## src/rtl/keypad_scan_deb_pkg.sv

```systemverilog
// Shared definitions for the keypad scanner.
//   EVT_PRESS / EVT_RELEASE : polarity of the event press flag
//   upd_state_e             : per-column debounce update sequencer states
//   idx_w()                 : width needed to index n items (never below 1)
package keypad_scan_deb_pkg;

    localparam logic EVT_PRESS   = 1'b1;
    localparam logic EVT_RELEASE = 1'b0;

    typedef enum logic {
        ST_IDLE = 1'b0,
        ST_UPD  = 1'b1
    } upd_state_e;

    function automatic int idx_w(input int n);
        return (n <= 2) ? 1 : $clog2(n);
    endfunction

endpackage

```

## src/rtl/keypad_scan_deb_evt_fifo.sv

```systemverilog
// Small synchronous FIFO holding key events.
//   clk, rst   : clock, asynchronous active-high reset (pointers only)
//   push       : write push_data if there is room (or a pop frees a slot)
//   push_data  : entry to write
//   pop        : drop the head entry (ignored when empty)
//   head_data  : current head entry (undefined storage when empty)
//   full/empty : occupancy flags
module evt_fifo #(
    parameter int DATA_W = 8,
    parameter int DEPTH  = 4
) (
    input  logic              clk,
    input  logic              rst,
    input  logic              push,
    input  logic [DATA_W-1:0] push_data,
    input  logic              pop,
    output logic [DATA_W-1:0] head_data,
    output logic              full,
    output logic              empty
);

    localparam int AW = $clog2(DEPTH);

    // Pointers carry one extra wrap bit to tell full from empty.
    logic [AW:0]       wr_ptr_q, wr_ptr_d;
    logic [AW:0]       rd_ptr_q, rd_ptr_d;
    logic [DATA_W-1:0] mem_q [DEPTH];
    logic              do_push;
    logic              do_pop;

    assign empty = (wr_ptr_q == rd_ptr_q);
    assign full  = (wr_ptr_q[AW] != rd_ptr_q[AW]) &&
                   (wr_ptr_q[AW-1:0] == rd_ptr_q[AW-1:0]);

    // A pop in the same cycle frees the slot a push into a full FIFO needs.
    assign do_pop  = pop && !empty;
    assign do_push = push && (!full || do_pop);

    assign head_data = mem_q[rd_ptr_q[AW-1:0]];

    always_comb begin
        wr_ptr_d = wr_ptr_q;
        rd_ptr_d = rd_ptr_q;
        if (do_push) wr_ptr_d = wr_ptr_q + (AW+1)'(1);
        if (do_pop)  rd_ptr_d = rd_ptr_q + (AW+1)'(1);
    end

    always_ff @(posedge clk or posedge rst) begin
        if (rst) begin
            wr_ptr_q <= '0;
            rd_ptr_q <= '0;
        end else begin
            wr_ptr_q <= wr_ptr_d;
            rd_ptr_q <= rd_ptr_d;
        end
    end

    // Storage is never reset; empty gates its visibility.
    always_ff @(posedge clk) begin
        if (do_push) mem_q[wr_ptr_q[AW-1:0]] <= push_data;
    end

endmodule

```

## src/rtl/keypad_scan_deb.sv

```systemverilog
// Matrix keypad scanner with per-key debounce and a press/release event stream.
//   clk, rst   : clock, asynchronous active-high reset
//   key_col    : column drive, active-low one-hot
//   key_row    : row sense, active-low, asynchronous to clk
//   key_state  : debounced bitmap, bit row*COLS+col, 1 = pressed
//   evt_valid  : event FIFO head is valid
//   evt_ready  : consumer takes the head event
//   evt_code   : key index of the head event
//   evt_press  : 1 = press, 0 = release
//   ovf        : sticky, an event was dropped on a full FIFO
//   ovf_clr    : clears ovf (a simultaneous new drop keeps it set)
module keypad_scan_deb
    import keypad_scan_deb_pkg::*;
#(
    parameter int ROWS       = 4,
    parameter int COLS       = 4,
    parameter int SCAN_DIV   = 1000,
    parameter int DEB_FRAMES = 3,
    parameter int EVT_DEPTH  = 4
) (
    input  logic                         clk,
    input  logic                         rst,
    output logic [COLS-1:0]              key_col,
    input  logic [ROWS-1:0]              key_row,
    output logic [ROWS*COLS-1:0]         key_state,
    output logic                         evt_valid,
    input  logic                         evt_ready,
    output logic [idx_w(ROWS*COLS)-1:0]  evt_code,
    output logic                         evt_press,
    output logic                         ovf,
    input  logic                         ovf_clr
);

    localparam int NK  = ROWS * COLS;
    localparam int KW  = idx_w(NK);
    localparam int DW  = idx_w(SCAN_DIV);
    localparam int CLW = idx_w(COLS);
    localparam int RW  = idx_w(ROWS);
    localparam int CW  = idx_w(DEB_FRAMES + 1);

    logic [ROWS-1:0] row_s1_q, row_s1_d;
    logic [ROWS-1:0] row_s2_q, row_s2_d;
    logic [DW-1:0]   div_q, div_d;
    logic [CLW-1:0]  col_q, col_d;
    logic [ROWS-1:0] row_smp_q, row_smp_d;
    logic [CLW-1:0]  upd_col_q, upd_col_d;
    upd_state_e      state_q, state_d;
    logic [RW-1:0]   row_it_q, row_it_d;
    logic [NK-1:0]   key_state_q, key_state_d;
    logic [CW-1:0]   cnt_q [NK];
    logic [CW-1:0]   cnt_d [NK];
    logic            ovf_q, ovf_d;

    logic            capture;
    logic [KW-1:0]   upd_key;
    logic            raw;
    logic            push;
    logic [KW:0]     push_data;
    logic            pop_fire;
    logic            drop;
    logic [KW:0]     fifo_head;
    logic            fifo_full;
    logic            fifo_empty;

    assign capture  = (div_q == DW'(SCAN_DIV - 1));
    assign upd_key  = KW'(int'(row_it_q) * COLS + int'(upd_col_q));
    assign pop_fire = !fifo_empty && evt_ready;
    // The FIFO accepts a push into a full queue only when a pop frees a slot.
    assign drop     = push && fifo_full && !pop_fire;

    always_comb begin
        // Two-flop synchroniser on the inverted (active-high) rows.
        row_s1_d    = ~key_row;
        row_s2_d    = row_s1_q;

        div_d       = div_q + DW'(1);
        col_d       = col_q;
        row_smp_d   = row_smp_q;
        upd_col_d   = upd_col_q;
        state_d     = state_q;
        row_it_d    = row_it_q;
        key_state_d = key_state_q;
        cnt_d       = cnt_q;
        raw         = 1'b0;
        push        = 1'b0;
        push_data   = '0;

        // Column advances on the same edge the divider wraps.
        if (capture) begin
            div_d = '0;
            col_d = (col_q == CLW'(COLS - 1)) ? '0 : col_q + CLW'(1);
        end

        case (state_q)
            ST_IDLE: begin
                if (capture) begin
                    state_d   = ST_UPD;
                    row_it_d  = '0;
                    row_smp_d = row_s2_q;
                    upd_col_d = col_q;
                end
            end
            ST_UPD: begin
                // One key per cycle: the sampled column, walking rows upward.
                raw = row_smp_q[row_it_q];
                if (raw == key_state_q[upd_key]) begin
                    cnt_d[upd_key] = '0;
                end else if (int'(cnt_q[upd_key]) + 1 == DEB_FRAMES) begin
                    key_state_d[upd_key] = raw;
                    cnt_d[upd_key]       = '0;
                    push                 = 1'b1;
                    push_data            = {upd_key, raw ? EVT_PRESS : EVT_RELEASE};
                end else begin
                    cnt_d[upd_key] = cnt_q[upd_key] + CW'(1);
                end
                if (row_it_q == RW'(ROWS - 1)) state_d  = ST_IDLE;
                else                          row_it_d = row_it_q + RW'(1);
            end
            default: state_d = ST_IDLE;
        endcase

        // Set wins over clear.
        ovf_d = drop || (ovf_q && !ovf_clr);
    end

    always_ff @(posedge clk or posedge rst) begin
        if (rst) begin
            row_s1_q    <= '0;
            row_s2_q    <= '0;
            div_q       <= '0;
            col_q       <= '0;
            row_smp_q   <= '0;
            upd_col_q   <= '0;
            state_q     <= ST_IDLE;
            row_it_q    <= '0;
            key_state_q <= '0;
            cnt_q       <= '{default: '0};
            ovf_q       <= 1'b0;
        end else begin
            row_s1_q    <= row_s1_d;
            row_s2_q    <= row_s2_d;
            div_q       <= div_d;
            col_q       <= col_d;
            row_smp_q   <= row_smp_d;
            upd_col_q   <= upd_col_d;
            state_q     <= state_d;
            row_it_q    <= row_it_d;
            key_state_q <= key_state_d;
            cnt_q       <= cnt_d;
            ovf_q       <= ovf_d;
        end
    end

    evt_fifo #(
        .DATA_W (KW + 1),
        .DEPTH  (EVT_DEPTH)
    ) u_evt_fifo (
        .clk       (clk),
        .rst       (rst),
        .push      (push),
        .push_data (push_data),
        .pop       (pop_fire),
        .head_data (fifo_head),
        .full      (fifo_full),
        .empty     (fifo_empty)
    );

    assign key_col   = ~(COLS'(1) << col_q);
    assign key_state = key_state_q;
    assign evt_valid = !fifo_empty;
    // Head fields read as zero while the FIFO is empty.
    assign evt_code  = fifo_empty ? '0 : fifo_head[KW:1];
    assign evt_press = !fifo_empty && fifo_head[0];
    assign ovf       = ovf_q;

endmodule

```

## config.mk

```make
export PLATFORM = asap7
export DESIGN_NAME = keypad_scan_deb
export DESIGN_NICKNAME = d
export VERILOG_FILES = /design/src/rtl/keypad_scan_deb_pkg.sv /design/src/rtl/keypad_scan_deb_evt_fifo.sv /design/src/rtl/keypad_scan_deb.sv
export SDC_FILE = /design/constraint.sdc
export NUM_CORES = 1
export LEC_CHECK = 0
export BUFFER_PORTS_ARGS = -buffer_cell BUFx2_ASAP7_75t_R
export CORE_ASPECT_RATIO = 1.1
export CORE_UTILIZATION = 55
export CORNER = BC
export DETAILED_ROUTE_END_ITERATION = 8
export PLACE_DENSITY = 0.75
export SETUP_SLACK_MARGIN = 5.0
export SYNTH_ARGS = -nofsm -noshare
export SYNTH_HDL_FRONTEND = slang
export SYNTH_SLANG_ARGS = --single-unit
```

## constraint.sdc

```tcl
# times in ps, capacitances in fF
create_clock -name clk -period 670 [get_ports clk]
set_input_delay 67 -clock clk [delete_from_list [all_inputs] [get_ports clk]]
set_output_delay 67 -clock clk [all_outputs]
set_load 0.5 [all_outputs]
```

* Yosys cells after proc, flatten, opt, wreduce, memory -nomap -nowiden
Memory sizes are Yosys's and may differ from the RTL's. Index checks and enable logic that the tools add are counted.
Storage, ports and cells: register bits 84, memory bits (writable) 20, input port bits 8, word-level logic and storage cells 114, memories 1
Cells by class: $add $sub $neg 8, order comparisons 5, equal/unequal tests 10, shift operators 1, mux-type cells 35, bitwise gates (word level) 7, reduce and logical (&&, ||, !) cells 19
Memory list:
- u_evt_fifo.mem_q | depth 4, width 5, rd ports 1, clocked after Yosys merged registers in 0, write ports 1, line keypad_scan_deb_evt_fifo.sv:27 | logic [DATA_W-1:0] mem_q [DEPTH];
Operators with widths (number):
- 32-bit two-way mux | 2
- 32-bit bitwise AND | 1
- 32-bit bitwise mux | 1
- 32-bit NOT | 1
- 16-bit bitwise mux | 1
- 2-bit two-way mux | 8
- 5-bit two-way mux | 3
- 1-bit two-way mux | 11
- 10-bit by 1-bit adder with 10-bit output (second input constant) | 1
- 10-bit == test (second input constant) | 1
- 1-bit logical AND | 10
- 10-bit two-way mux | 1
- 2-bit binary-select mux with 4-bit select | 1
- 2-bit demux with 4-bit select | 1
- 4-bit NOT | 2
- 2-bit by 1-bit adder with 2-bit output (second input constant) | 3
- 3-bit by 1-bit adder with 3-bit output (second input constant) | 2
- 5-bit greater-or-equal comparator (second input constant) | 1
- 4-bit by 5-bit less-than comparator with 1-bit output (second input constant) | 1
- 5-bit by 1-bit less-than comparator with 1-bit output (second input constant) | 1
- 4-bit NOT with 5-bit output | 1
- 4-bit by 2-bit adder with 4-bit output | 1
- 1-bit binary-select mux with 4-bit select | 1
- 1-bit demux with 4-bit select | 1
- other kinds (20) | 28

* Logic depth before layout (Yosys ltp)
Gate-level depths: netlist of the first run.
depth after elaboration 13, mapped depth 12

* Hierarchy
A second synthesis of the first run with hierarchy kept.
Unflattened totals: cells, all modules 612, area, all modules 84.943 µm²
By module, submodules not included:
- keypad_scan_deb | instances 1, cells each 463, area an instance 64.662 µm², sequential area each 29.568 µm²
- evt_fifo | instances 1, cells each 149, area an instance 20.281 µm², sequential area each 8.106 µm²

* Worst setup path before layout of the first run
No wires, ideal clock.
kind reg2reg, from reg upd_col_q[1], to mem u_evt_fifo.mem_q[1][4] (netlist name), library setup time 15.1 ps, arrival time 249.0 ps, required time 654.9 ps, setup slack 405.9 ps, cell stages (with the launch flop) 11, path through DFFASRHQNx1 INVx1 BUFx2 OA211x2 OA33x2 NAND2x1 AOI21x1 NAND3x2 BUFx6f OR2x2 OA21x2
Between the ends: longest elaborated chain between the ends 13, elaborated cells on any way between the ends 20, those cells by class add/sub: 2; order compare: 1; eq/ne: 2; mux: 13; bitwise: 1; reduce/logical: 1
Ends and longest elaborated chain:
- start: declaration | line keypad_scan_deb.sv:46 | logic [CLW-1:0] upd_col_q, upd_col_d;
- start signal: assignment | line keypad_scan_deb.sv:145 | upd_col_q <= upd_col_d;
- 4-bit by 2-bit adder with 4-bit output (*) | line keypad_scan_deb.sv:66 | assign upd_key = KW'(int'(row_it_q) * COLS + int'(upd_col_q));
- 4-bit NOT with 5-bit output (not written as such) | line keypad_scan_deb.sv:108 | end else if (int'(cnt_q[upd_key]) + 1 == DEB_FRAMES) begin
- 5-bit greater-or-equal comparator (not written as such) or 2-bit binary-select mux with 4-bit select (tied branches) | line keypad_scan_deb.sv:108
- 2-bit two-way mux (not written as such) (2 in a row) | line keypad_scan_deb.sv:108
- 2-bit by 1-bit adder with 3-bit output | line keypad_scan_deb.sv:108
- 3-bit by 2-bit == test with 1-bit output | line keypad_scan_deb.sv:108
- 1-bit two-way mux | line keypad_scan_deb.sv:108
- 1-bit two-way mux | line keypad_scan_deb.sv:106 | if (raw == key_state_q[upd_key]) begin
- 1-bit two-way mux | line keypad_scan_deb.sv:94 | case (state_q)
- 1-bit logical AND | line keypad_scan_deb_evt_fifo.sv:37 | assign do_push = push && (!full || do_pop);
- 1-bit two-way mux | line keypad_scan_deb_evt_fifo.sv:60 | if (do_push) mem_q[wr_ptr_q[AW-1:0]] <= push_data;
- 1-bit two-way mux (not written as such) | line keypad_scan_deb_evt_fifo.sv:60
- end: declaration | line keypad_scan_deb_evt_fifo.sv:27
Mark *: on every way between the ends. The rest lies on a longest branch, timed or not. The select of a mux whose other input is x is not followed.

* Worst setup path in the final report of the first run
from reg upd_col_q[1], to reg u_evt_fifo.wr_ptr_q[2]
Between the ends: longest elaborated chain between the ends 11, elaborated cells on any way between the ends 15, those cells by class add/sub: 2; order compare: 1; eq/ne: 2; mux: 8; bitwise: 1; reduce/logical: 1
Ends and longest elaborated chain:
- 4-bit by 2-bit adder with 4-bit output (*) | line keypad_scan_deb.sv:66
- 4-bit NOT with 5-bit output (not written as such) | line keypad_scan_deb.sv:108
- 5-bit greater-or-equal comparator (not written as such) or 2-bit binary-select mux with 4-bit select (tied branches) | line keypad_scan_deb.sv:108
- 2-bit two-way mux (not written as such) (2 in a row) | line keypad_scan_deb.sv:108
- 2-bit by 1-bit adder with 3-bit output | line keypad_scan_deb.sv:108
- 3-bit by 2-bit == test with 1-bit output | line keypad_scan_deb.sv:108
- 1-bit two-way mux | line keypad_scan_deb.sv:108
- 1-bit two-way mux (*) | line keypad_scan_deb.sv:106
- 1-bit two-way mux (*) | line keypad_scan_deb.sv:94
- 1-bit logical AND (*) | line keypad_scan_deb_evt_fifo.sv:37
- end signal: assignment | line keypad_scan_deb_evt_fifo.sv:53 | wr_ptr_q <= wr_ptr_d;
- end: declaration | line keypad_scan_deb_evt_fifo.sv:25 | logic [AW:0] wr_ptr_q, wr_ptr_d;
Marks and branches as above. A chain may end at the register's enable or synchronous reset.

==> results by group, run 1 <==
Outcome
  – Status: complete, no violations

Layout
  – Final Util: roughly three fifths
  – Nets@finish: approximately 670
  – Ant diodes: 0
  – Fill cell count: 746
  – Multi-input logic area: 36.2 um2
  – Area grow syn2layout: 9.84%
  – Finished Layout Cells: between 700 and 800
  – Ratio of cells with drive above 1 in the final layout: around 28%
  – Commonest non-fill, non-tap cells in the layout: NAND2x1 (87), DFFASRHQNx1 (84), TIEHIx1 (84), INVx1 (59), OA21x2 (55)
  – Commonest non-fill, non-tap cell in the layout: NAND2x1
  – Register area: about 38 um2

Clock tree
  – Hold_buf cts: 0
  – Clock Tree Buf Depth: 2
  – TritonCTS Buffers: 9
  – Root Driver: BUFx4
  – Clock Latency Late Sink: 51 ps
  – Num Clock Sinks: 104
  – CTS clock-pin slew for the worst setup and hold paths: 24 ps
  – CTS tree: built
  – CTS resizes: 0
  – Post CTS Setup Buffer Count: 0
  – CTS HTree Levels: 3

Timing
  – Crit path time final: 423 ps
  – Tightest Pin Transition: around 160 ps
  – Final Max Tran Viols: 0
  – Final period utilization: 63.2%
  – Worst slew margin: 50.1%
  – Final setup fails: 0
  – Fmax: 2.36 GHz
  – WHS: 17.1 ps
  – Final hold violations: 0
  – RSZ-0062 raised after global routing: false
  – Setup Skew: roughly 4.8 ps
  – Final setup TNS: 0 ps

Critical path
  – CP Capture Type: register
  – RR Startpoint: upd_col_q[1]
  – Crit path to: u_evt_fifo.wr_ptr_q[2]
  – Worst setup SP type: register
  – WS Path Type: reg2reg
  – Critical path fanouts, max: 43
  – Req. time, crit path: 706 ps
  – RR Endpoint: u_evt_fifo.wr_ptr_q[2]
  – Reg2reg setup slack: 247 ps
  – CP startpoint: upd_col_q[1]
  – CP Data Arrival Time: ~460 ps
  – Worst reg2reg path depth: 8

Logic synthesis
  – Sequential fraction of the synthesis area: between 40 and 50%
  – Mean Syn Cell Area: about 0.14 um2
  – Top FF cell, synth: DFFASRHQNx1
  – Post-Syn Instances: ~560
  – Async SR Flop Fraction: 80.8%
  – Post-synth cell types: 35
  – Syn Std Cell Area: 79.7 um2
  – Yosys warns: 1
  – Seq cells post-synth: 104

Pwr
  – Power Total: between 200 and 300 uW
  – Pwr dens: 3340 nW/um2
  – Pleak: 48.2 nW
  – Max VDD drop: around 1.5 mV

Route
  – DR pass1 iterations: 4
  – Routed WL per cell: 1.99 um
  – DRC errors left: 0
  – Via density: ~7
  – WL final: 1.50 mm
  – ANT nets after route: 0
  – DR vias: 5,331
  – Initial detailed-routing violation count: 145

GRT
  – Largest net degree at the start of global routing: 65
  – Vias in the first global route: about 5,000
  – Total gr overflow: 0
  – Overall Global Routing Usage: 9.50%
  – First-pass GRT wire length: 2.39 mm

Job
  – Max-Cap Viols: 0

Die
  – Die area: approximately 200 um2
  – I/O pin count: 35
  – Die Span X: about 13 um
  – Core Area: 142 um2
  – Die height: 14.6 um
  – FP Rows: 46
  – Initial Util: 56.0%

Placed design
  – Placer Congestion: 0.559
  – HPWL Detailed: 1.07 mm
  – Placed Cells: 738
  – Port bufs: 34

Min path
  – HP Class: in2reg
## cell families after synthesis
kind of cell / synth area share [%]
AND/OR/NAND/NOR: 22.8
AO/OA/AOI/OAI: 20.1
flip-flops: 47.3
buffers and inverters: 7.26
XOR/XNOR: 2.45
other: 0.0549
## synthesized netlist by cell type, types with 2 or more instances
cell         instances  area, um2
NAND2x1             87       7.61
DFFASRHQNx1         84       31.8
INVx1               60       2.62
OA21x2              55       5.61
OR3x1               44       3.85
OA211x2             25       2.92
DFFHQNx1            20       5.83
OAI21x1             20       2.33
AND2x2              17       1.49
BUFx2               17       1.24
AND3x1              15       1.31
AO21x1              15       1.31
AO32x1              14       1.63
NOR2x1              14       1.22
OR2x2               10      0.875
OR4x1               10       1.02
AOI21x1              9       1.05
XNOR2x2              8       1.28
BUFx3                5      0.437
AO33x2               4      0.583
BUFx6f               4      0.583
AND3x2               2      0.204
BUFx12f              2      0.525
BUFx4f               2      0.233
OA33x2               2      0.292
OAI22x1              2      0.292
XOR2x2               2      0.321
## state kept, by name, indices dropped and copies added, names as in the netlist
| register | count |
|---|---|
| u_evt_fifo.mem_q | 20 |
| row_s2_q | 4 |
| key_state | 16 |
| row_smp_q | 4 |
| upd_col_q | 2 |
| state_q | 1 |
| row_it_q | 2 |
| cnt_q | 32 |
| u_evt_fifo.rd_ptr_q | 3 |
| div_q | 10 |
| row_s1_q | 4 |
| u_evt_fifo.wr_ptr_q | 3 |
| ovf | 1 |
| col_q | 2 |
## per-stage QoR
| step | cell area, um2 | setup WS (ps) |
|---|---|---|
| floorplan | 83.3 | 406 |
| global placement | 85.7 | 272 |
| detailed placement | 85.7 | 260 |
| CTS | 87.5 | 261 |
| global route | 87.5 | 242 |
| finish | 87.5 | 247 |
## worst min-delay path by stage
stage                start           to  slack (ps)  cells after the start
5_1_grt         key_row[1]  row_s1_q[1]          14                      2
6_report        key_row[0]  row_s1_q[0]          17                      2
2_1_floorplan  row_s1_q[0]  row_s2_q[0]          31                      1
3_5_place_dp   row_s1_q[0]  row_s2_q[0]          32                      1
4_1_cts         key_row[0]  row_s1_q[0]          16                      2
3_3_place_gp   row_s1_q[2]  row_s2_q[2]          31                      1
## worst max-delay path: stages (launching register included)
cell and delay (ps):
DFFASRHQNx1 98, INVx1 59, OA211x2 50, OA33x2 30
NAND2x1 16, AOI21x1 15, NAND3x2 64, OR2x6 39
XOR2x1 16
## final cells by class
type | count | area share, %
Tie cell | 84 | 4.20
Clock buffer | 11 | 1.28
Tap cell | 92 | 3.07
Clock inverter | 5 | 0.800
Multi-Input combinational cell | 360 | 41.3
Inverter | 62 | 3.18
Sequential cell | 104 | 43.0
Timing Repair Buffer | 36 | 3.10
## metal layers
metal | vias to the layer above | global-route usage, % | routed length [um]
M1 | 1994 | - | -
M6 | 0 | 0 | 0
M2 | 2979 | 21.6 | 518
M3 | 326 | 20.5 | 809
M4 | 32 | 1.81 | 141
M7 | - | 0 | 0
M5 | 0 | 2.33 | 34
## report_power, final
group,internal (mW),switching (mW)
clock network,0.0446,0.0819
registers,0.156,0.000284
logic,0.00104,0.00879
total,0.201,0.0909
Note: power is estimated with default switching activity, not from simulation.
==> run 2: changes to the inputs <==
--- a/config.mk
+++ b/config.mk
@@ -5,6 +5,7 @@
 export SDC_FILE = /design/constraint.sdc
 export NUM_CORES = 1
 export LEC_CHECK = 0
+export ABC_AREA = 1
 export BUFFER_PORTS_ARGS = -buffer_cell BUFx2_ASAP7_75t_R
 export CORE_ASPECT_RATIO = 1.1
 export CORE_UTILIZATION = 55
==> constraint.sdc (replaced) <==
# times in ps, capacitances in fF
create_clock -name clk -period 430 [get_ports clk]
set_input_delay 43 -clock clk [delete_from_list [all_inputs] [get_ports clk]]
set_output_delay 43 -clock clk [all_outputs]
set_load 0.5 [all_outputs]
==> run 2 against run 1 <==
  * Final area is 12% higher
  * Combinational power grew to 14 times the previous value
  * Fmax increased by 26%
  * Flip-flop and latch count did not move
  * Clock skew is 0.46 ps higher
  * Wire length up 10%
  * Non-clock buffer count rose by 7
  * Die area grew 11%
  * Critical path type unchanged
  * Final cell count up 17%
==> results by group, run 2 <==
Placed design
  – Placer Congestion: 0.578 (+3.3%)
  – HPWL Detailed: 1.20 mm (+12%)
  – Port bufs: 34 (unchanged)
  – Placed Cells: 860 (+17%)

Logic synthesis
  – Main combinational cell family by area after synthesis: compound AO/OA/AOI/OAI gates
  – Main area contributors after synthesis: DFFASRHQNx1 (35%), OAI21x1 (10%), NOR2x1 (8.9%), DFFHQNx1 (6.5%), OA21x2 (5.9%)
  – Seq cells post-synth: 104 (unchanged)
  – Compound-Gate Fraction of Synth Area: 24.2% (+4.1 points)
  – Post-synth cell types: 30 (-14%)
  – Top-count cell post-synth: INVx1
  – Synth area leader: DFFASRHQNx1
  – Post-Syn Instances: 666 (+20%)
  – Async SR Flop Fraction: 80.8% (unchanged)
  – Top cells by count, synth: INVx1 (110), NOR2x1 (92), DFFASRHQNx1 (84)
  – Area share of xor/xnor cells in the synthesized design: 2.32% (-0.13 points)
  – Syn Std Cell Area: 89.9 um2 (+13%)
  – Mean Syn Cell Area: 0.135 um2 (-5.6%)
  – Simple-gate share of the synthesized area: 22.0% (-0.80 points)
  – Sequential fraction of the synthesis area: 41.9% (-5.4 points)
  – Post-synth top area share: 35.4% (-4.6 points)
  – Yosys warns: 1 (unchanged)
  – Top FF cell, synth: DFFASRHQNx1
  – Post-synthesis adder-cell area fraction: 0% (unchanged)

Critical path
  – Worst setup SP type: register
  – Crit path cell chain: INVx3 > OAI21x1 > AOI21x1 > NOR2x2 > NAND2x1 > XOR2x2 > NOR2x1 > NAND2x1 > OAI21x1
  – Buffers plus inverters on the worst setup path: 1 (unchanged)
  – Crit path max-delay cell type: DFFASRHQNx1
  – Crit path max-delay family: simple AND/OR/NAND/NOR gates
  – Critical path fanouts, max: 20 (-53%)
  – CP Data Arrival Time: 373 ps (-86 ps)
  – Crit. path cell count: 9 (+1)
  – Req. time, crit path: 469 ps (-238 ps)
  – Worst reg2reg path depth: 9 (+1)
  – CP max stage delay: 84 ps (-14 ps)
  – WS Path Type: reg2reg
  – CP Capture Type: register

Timing
  – Setup Skew: 5.24 ps (+0.455 ps)
  – Fmax: 2.99 GHz (+26%)
  – Final period utilization: 77.8% (+15 points)
  – RSZ-0062 raised after global routing: false
  – Crit path time final: 335 ps (-88.6 ps)
  – Final hold violations: 0 (unchanged)
  – Worst slew margin: 22.7% (-27 points)
  – Final setup TNS: 0 ps (unchanged)
  – Final setup fails: 0 (unchanged)
  – Tightest Pin Transition: 247 ps (+87.6 ps)
  – Final Max Tran Viols: 0 (unchanged)

Route
  – Routed WL per cell: 1.88 um (-5.5%)
  – WL final: 1.66 mm (+10%)
  – DR vias: 5,825 (+9.3%)
  – M2 WL: 626 um (+21%)
  – Highest metal used: M5
  – ANT nets after route: 0 (unchanged)
  – Via density: 6.61 (-6.5%)
  – Routed wl M3: 830 um (+2.6%)
  – DRC errors left: 0 (unchanged)
  – WL M4: 160 um (+13%)
  – Initial detailed-routing violation count: 128 (-12%)
  – DR pass1 iterations: 4 (unchanged)

GRT
  – First-pass GRT wire length: 2.69 mm (+12%)
  – Total gr overflow: 0 (unchanged)
  – Overall Global Routing Usage: 9.60% (+0.096 points)
  – Largest net degree at the start of global routing: 66 (+1.5%)
  – Vias in the first global route: 5,509 (+13%)

Pwr
  – Pwr dens: 6140 nW/um2 (+84%)
  – Max VDD drop: 1.93 mV (+31%)
  – Pleak: 50.9 nW (+5.7%)

Layout
  – Area grow syn2layout: 9.27%
  – Ratio of cells with drive above 1 in the final layout: 21.8% (-5.8 points)
  – Top reg by flops: cnt_q
  – Ant diodes: 0 (unchanged)
  – Multi-input logic area: 43.7 um2 (+21%)
  – Commonest non-fill, non-tap cell in the layout: INVx1
  – Finished Layout Cells: 881 (+17%)
  – Register area: 37.7 um2 (unchanged)
  – Commonest non-fill, non-tap cells in the layout: INVx1 (109), NOR2x1 (92), DFFASRHQNx1 (84), TIEHIx1 (84), OAI21x1 (80)
  – Fill cell count: 892 (+20%)
  – Nets@finish: 786 (+18%)
  – Max reg flops: 32 (unchanged)

Clock tree
  – Root Driver: BUFx4
  – CTS HTree Levels: 3 (unchanged)
  – CTS resizes: 0 (unchanged)
  – Num Clock Sinks: 104 (unchanged)
  – Clock Tree Buf Depth: 2 (unchanged)
  – TritonCTS Buffers: 9 (unchanged)
  – Clock Latency Late Sink: 51 ps (about the same)
  – CTS clock-pin slew for the worst setup and hold paths: 22 ps (-2 ps)
  – CTS tree: built
  – Post CTS Setup Buffer Count: 0 (unchanged)

Die
  – Die height: 15.4 um (+5.4%)
  – I/O pin count: 35 (unchanged)
  – Initial Util: 55.9% (-0.095 points)
  – Core Area: 161 um2 (+13%)
  – FP Rows: 49 (+6.5%)
  – Die Span X: 14.2 um (+5.3%)
  – Die area: 219 um2 (+11%)

Job
  – Max-Cap Viols: 0 (unchanged)

Outcome
  – Status: complete, no violations

Min path
  – Hold path depth: 3 (+1)
  – HP Class: in2reg
run 2: through the flow:
stage	setup slack [ps]	area, um2	total power, mW	utilization, %	hold WS (ps)
after floorplan	173	93.6	0.391	-	30.8
after global placement	100	96.3	0.414	59.9	31.0
after detailed placement	95.3	96.3	0.415	59.9	31.6
after CTS	99.9	98.3	0.606	61.1	3.28
after global routing	84.7	98.3	0.623	61.1	1.45
final	95.3	98.3	0.603	61.1	4.49
run 2: worst paths after layout:
check | end | from | slack, ps
worst max-delay path | u_evt_fifo.mem_q[1][2] | upd_col_q[1] | 95
worst min-delay path | row_s1_q[0] | key_row[0] | 4
worst max register to register | u_evt_fifo.mem_q[1][2] | upd_col_q[1] | 95
worst min register to register | row_s2_q[3] | row_s1_q[3] | 30
max in group asynchronous | key_state[2] | rst | 297
min in group asynchronous | u_evt_fifo.wr_ptr_q[2] | rst | 32
run 2: power breakdown:
group / internal (mW) / switching (mW)
combinational: 0.0809 / 0.0551
sequential: 0.255 / 0.0162
clock: 0.0729 / 0.123
run 2: kinds of logic after synthesis:
| logic type | Yosys count |
|---|---|
| other | 1 |
| and+or+nand+nor | 203 |
| AOI/OAI and AO/OA | 200 |
| DFF | 104 |
| xor gates and xnor gates | 13 |
| buffers and inverters | 145 |
run 2: layer usage:
layer,vias up,global-route usage [%]
M7,-,0
M5,0,2.76
M1,2225,-
M6,0,0
M3,315,19.2
M4,35,2.18
M2,3250,22.9
run 2: area by class of cell:
| class | count | share of cell area, % |
|---|---|---|
| multi-input combinational | 416 | 44.5 |
| timing repair buffer | 43 | 3.31 |
| tap | 98 | 2.91 |
| clock inverter | 4 | 0.356 |
| clock buffer | 12 | 1.26 |
| sequential | 104 | 38.3 |
| inverter | 120 | 5.64 |
| tie | 84 | 3.74 |
run 2: timing repair:
action,4_1_cts,5_1_grt
hold buffers,5,0
endpoints found under the setup margin,0,0
endpoints found under the hold margin,5,0
run 2: worst min-delay path: cells and delay by family:
kind	cells	cell delay [ps]
buffers and inverters	3	26
==> run 3: changes to the inputs <==
==> constraint.sdc (replaced) <==
# times in ps, capacitances in fF
create_clock -name clk -period 310 [get_ports clk]
set_input_delay 31 -clock clk [delete_from_list [all_inputs] [get_ports clk]]
set_output_delay 31 -clock clk [all_outputs]
set_load 0.5 [all_outputs]
==> run 3 against run 2 <==
  * The run now ends with negative hold slack unresolved
  * Worst hold slack lost 4.8 ps
  * Worst setup slack got worse by 78 ps
  * Global-route usage decreased by 0.33 points
  * Non-clock buffer count grew 23
  * Clock skew down 0.91 ps
  * Total power grew 41%
  * Via count is 0.39% higher
  * Utilization is 1.8 points higher
  * Largest cell class unchanged
==> results by group, run 3 (synthesis gave the netlist of run 2 again) <==
Route
  – DRC errors left: 0 (unchanged)
  – DR pass1 iterations: 4 (unchanged)
  – Routed WL per cell: 1.77 um (-5.9%)
  – ANT nets after route: 0 (unchanged)
  – WL final: 1.60 mm (-3.4%)
  – Initial detailed-routing violation count: 81 (-37%)
  – DR vias: 5,848 (+0.39%)
  – Via density: 6.47 (-2.2%)

Clock tree
  – Clock Latency Late Sink: 51 ps (about the same)
  – CTS resizes: 0 (unchanged)
  – Num Clock Sinks: 104 (unchanged)
  – Root Driver: BUFx4
  – CTS tree: built
  – TritonCTS Buffers: 9 (unchanged)
  – CTS HTree Levels: 3 (unchanged)
  – CTS clock-pin slew for the worst setup and hold paths: 24 ps (+2 ps)
  – Clock Tree Buf Depth: 2 (unchanged)

Critical path
  – CP Data Arrival Time: 331 ps (-43 ps)
  – CP max stage delay: 45 ps (-40 ps)
  – Worst setup SP type: register
  – Worst reg2reg path depth: 14 (+5)
  – WS Path Type: reg2reg
  – RR Startpoint: upd_col_q[0]
  – Crit path max-delay cell type: DFFASRHQNx1
  – Req. time, crit path: 348 ps (-121 ps)
  – Most frequent CP cell: NOR2x1
  – Critical path fanouts, max: 25 (+25%)
  – CP Capture Type: register
  – Reg2reg setup slack: 17 ps (-78 ps)
  – RR Endpoint: u_evt_fifo.wr_ptr_q[1]
  – Crit path cell chain: BUFx6f > INVx8 > NAND2x2 > NOR2x1 > NOR2x1 > AOI21x1 > NOR2x1 > NAND2x2 > INVx2 > NOR2x2 > NAND3x2 > BUFx6f > NAND2x1 > OAI21x1

Pwr
  – Pleak: 54.3 nW (+6.7%)
  – Max VDD drop: 3.67 mV (+90%)
  – Pwr dens: 8410 nW/um2 (+37%)

Layout
  – Nets@finish: 809 (+2.9%)
  – Ratio of cells with drive above 1 in the final layout: 24.1% (+2.2 points)
  – Final instance area: 101 um2 (+3.0%)
  – Commonest non-fill, non-tap cells in the layout: INVx1 (109), NOR2x1 (92), DFFASRHQNx1 (84), TIEHIx1 (84), OAI21x1 (80)
  – Area grow syn2layout: 12.5%
  – Top reg by flops: cnt_q
  – Ant diodes: 0 (unchanged)
  – Commonest non-fill, non-tap cell in the layout: INVx1
  – Max reg flops: 32 (unchanged)

Timing
  – Final setup TNS: 0 ps (unchanged)
  – Setup Skew: 4.33 ps (-0.911 ps)
  – Fmax: 3.41 GHz (+14%)
  – Tightest Pin Transition: 143 ps (-105 ps)
  – Final Max Tran Viols: 0 (unchanged)
  – Worst slew margin: 55.4% (+33 points)
  – Final hold violations: 1 (+1)
  – Crit path time final: 293 ps (-41.8 ps)
  – RSZ-0062 raised after global routing: false
  – WHS: -0.323 ps (-4.82 ps)
  – Final setup fails: 0 (unchanged)
  – Final period utilization: 94.5% (+17 points)

Placed design
  – Port bufs: 34 (unchanged)
  – Post-DP Area: 97.3 um2 (+1.0%)
  – Placer Congestion: 0.573 (-0.78%)
  – HPWL Detailed: 1.22 mm (+1.1%)

GRT
  – First-pass GRT wire length: 2.62 mm (-2.7%)
  – Largest net degree at the start of global routing: 45 (-32%)
  – Vias in the first global route: 5,495 (-0.25%)
  – Total gr overflow: 0 (unchanged)
  – Overall Global Routing Usage: 9.27% (-0.33 points)

Outcome
  – Status: complete, but fails checks
  – Failing checks: negative hold slack

Min path
  – HP Class: in2async

Die
  – Initial Util: 55.9% (unchanged)
  – Die Span X: 14.2 um (unchanged)
  – FP Rows: 49 (unchanged)
  – Die height: 15.4 um (unchanged)
  – I/O pin count: 35 (unchanged)
  – Core Area: 161 um2 (unchanged)
  – Die area: 219 um2 (unchanged)

Job
  – Max-Cap Viols: 0 (unchanged)
==> run 3: how the worst max path moves through the flow <==
| stage | cells past startpoint | end | from |
|---|---|---|---|
| finish | 14 | u_evt_fifo.wr_ptr_q[1] | upd_col_q[0] |
| global route | 14 | u_evt_fifo.mem_q[3][0] | upd_col_q[0] |
| CTS | 11 | u_evt_fifo.wr_ptr_q[1] | row_it_q[0] |
| detailed placement | 11 | u_evt_fifo.wr_ptr_q[1] | row_it_q[0] |
| global placement | 14 | u_evt_fifo.wr_ptr_q[1] | upd_col_q[0] |
| floorplan | 12 | cnt_q[6] | row_it_q[1] |
==> run 3: layout make-up <==
cell class | instances | area (um2)
Tie cell | 84 | 3.67
Multi-Input combinational cell | 416 | 43.7
Clock inverter | 6 | 1.24
Clock buffer | 10 | 1.09
Tap cell | 98 | 2.86
Inverter | 120 | 5.54
Sequential cell | 104 | 37.7
Fill cell | 851 | 59.6
Timing Repair Buffer | 66 | 5.41
==> run 3: where the power goes <==
part	switching [mW]	internal, mW
clock network	0.187	0.101
registers	0.0206	0.353
logic	0.0761	0.114
==> run 3: per-stage QoR <==
stage          utilization (%)  setup slack (ps)  total power, mW  instances
5_1_grt                   62.9              5.30            0.877        904
3_5_place_dp              60.5              23.0            0.573        869
6_report                  62.9              17.1            0.851        904
2_1_floorplan                -              53.2            0.543        749
3_3_place_gp              60.5              29.8            0.571        869
4_1_cts                   62.4              18.8            0.853        895
==> run 3: critical path: cells and delay by family (launching register included) <==
kind	cells	cell delay [ps]
AOI/OAI and AO/OA	2	15
and+or+nand+nor	8	122
DFF	1	45
buffers and inverters	4	77
==> run 3: layer usage <==
layer  up-vias  routed length (um)  GRT usage (%)
M6           0                   0              0
M5           0                  31           2.51
M1        2271                   -              -
M7           -                   0              0
M3         265                 823           18.6
M4          33                 124           1.96
M2        3279                 622           22.3
==> run 3: timing repair <==
action                                 in CTS  in global routing
hold buffers                               10                  1
setup endpoints to repair                   0                 11
endpoints found under the hold margin       5                  1
setup buffers                               0                  8
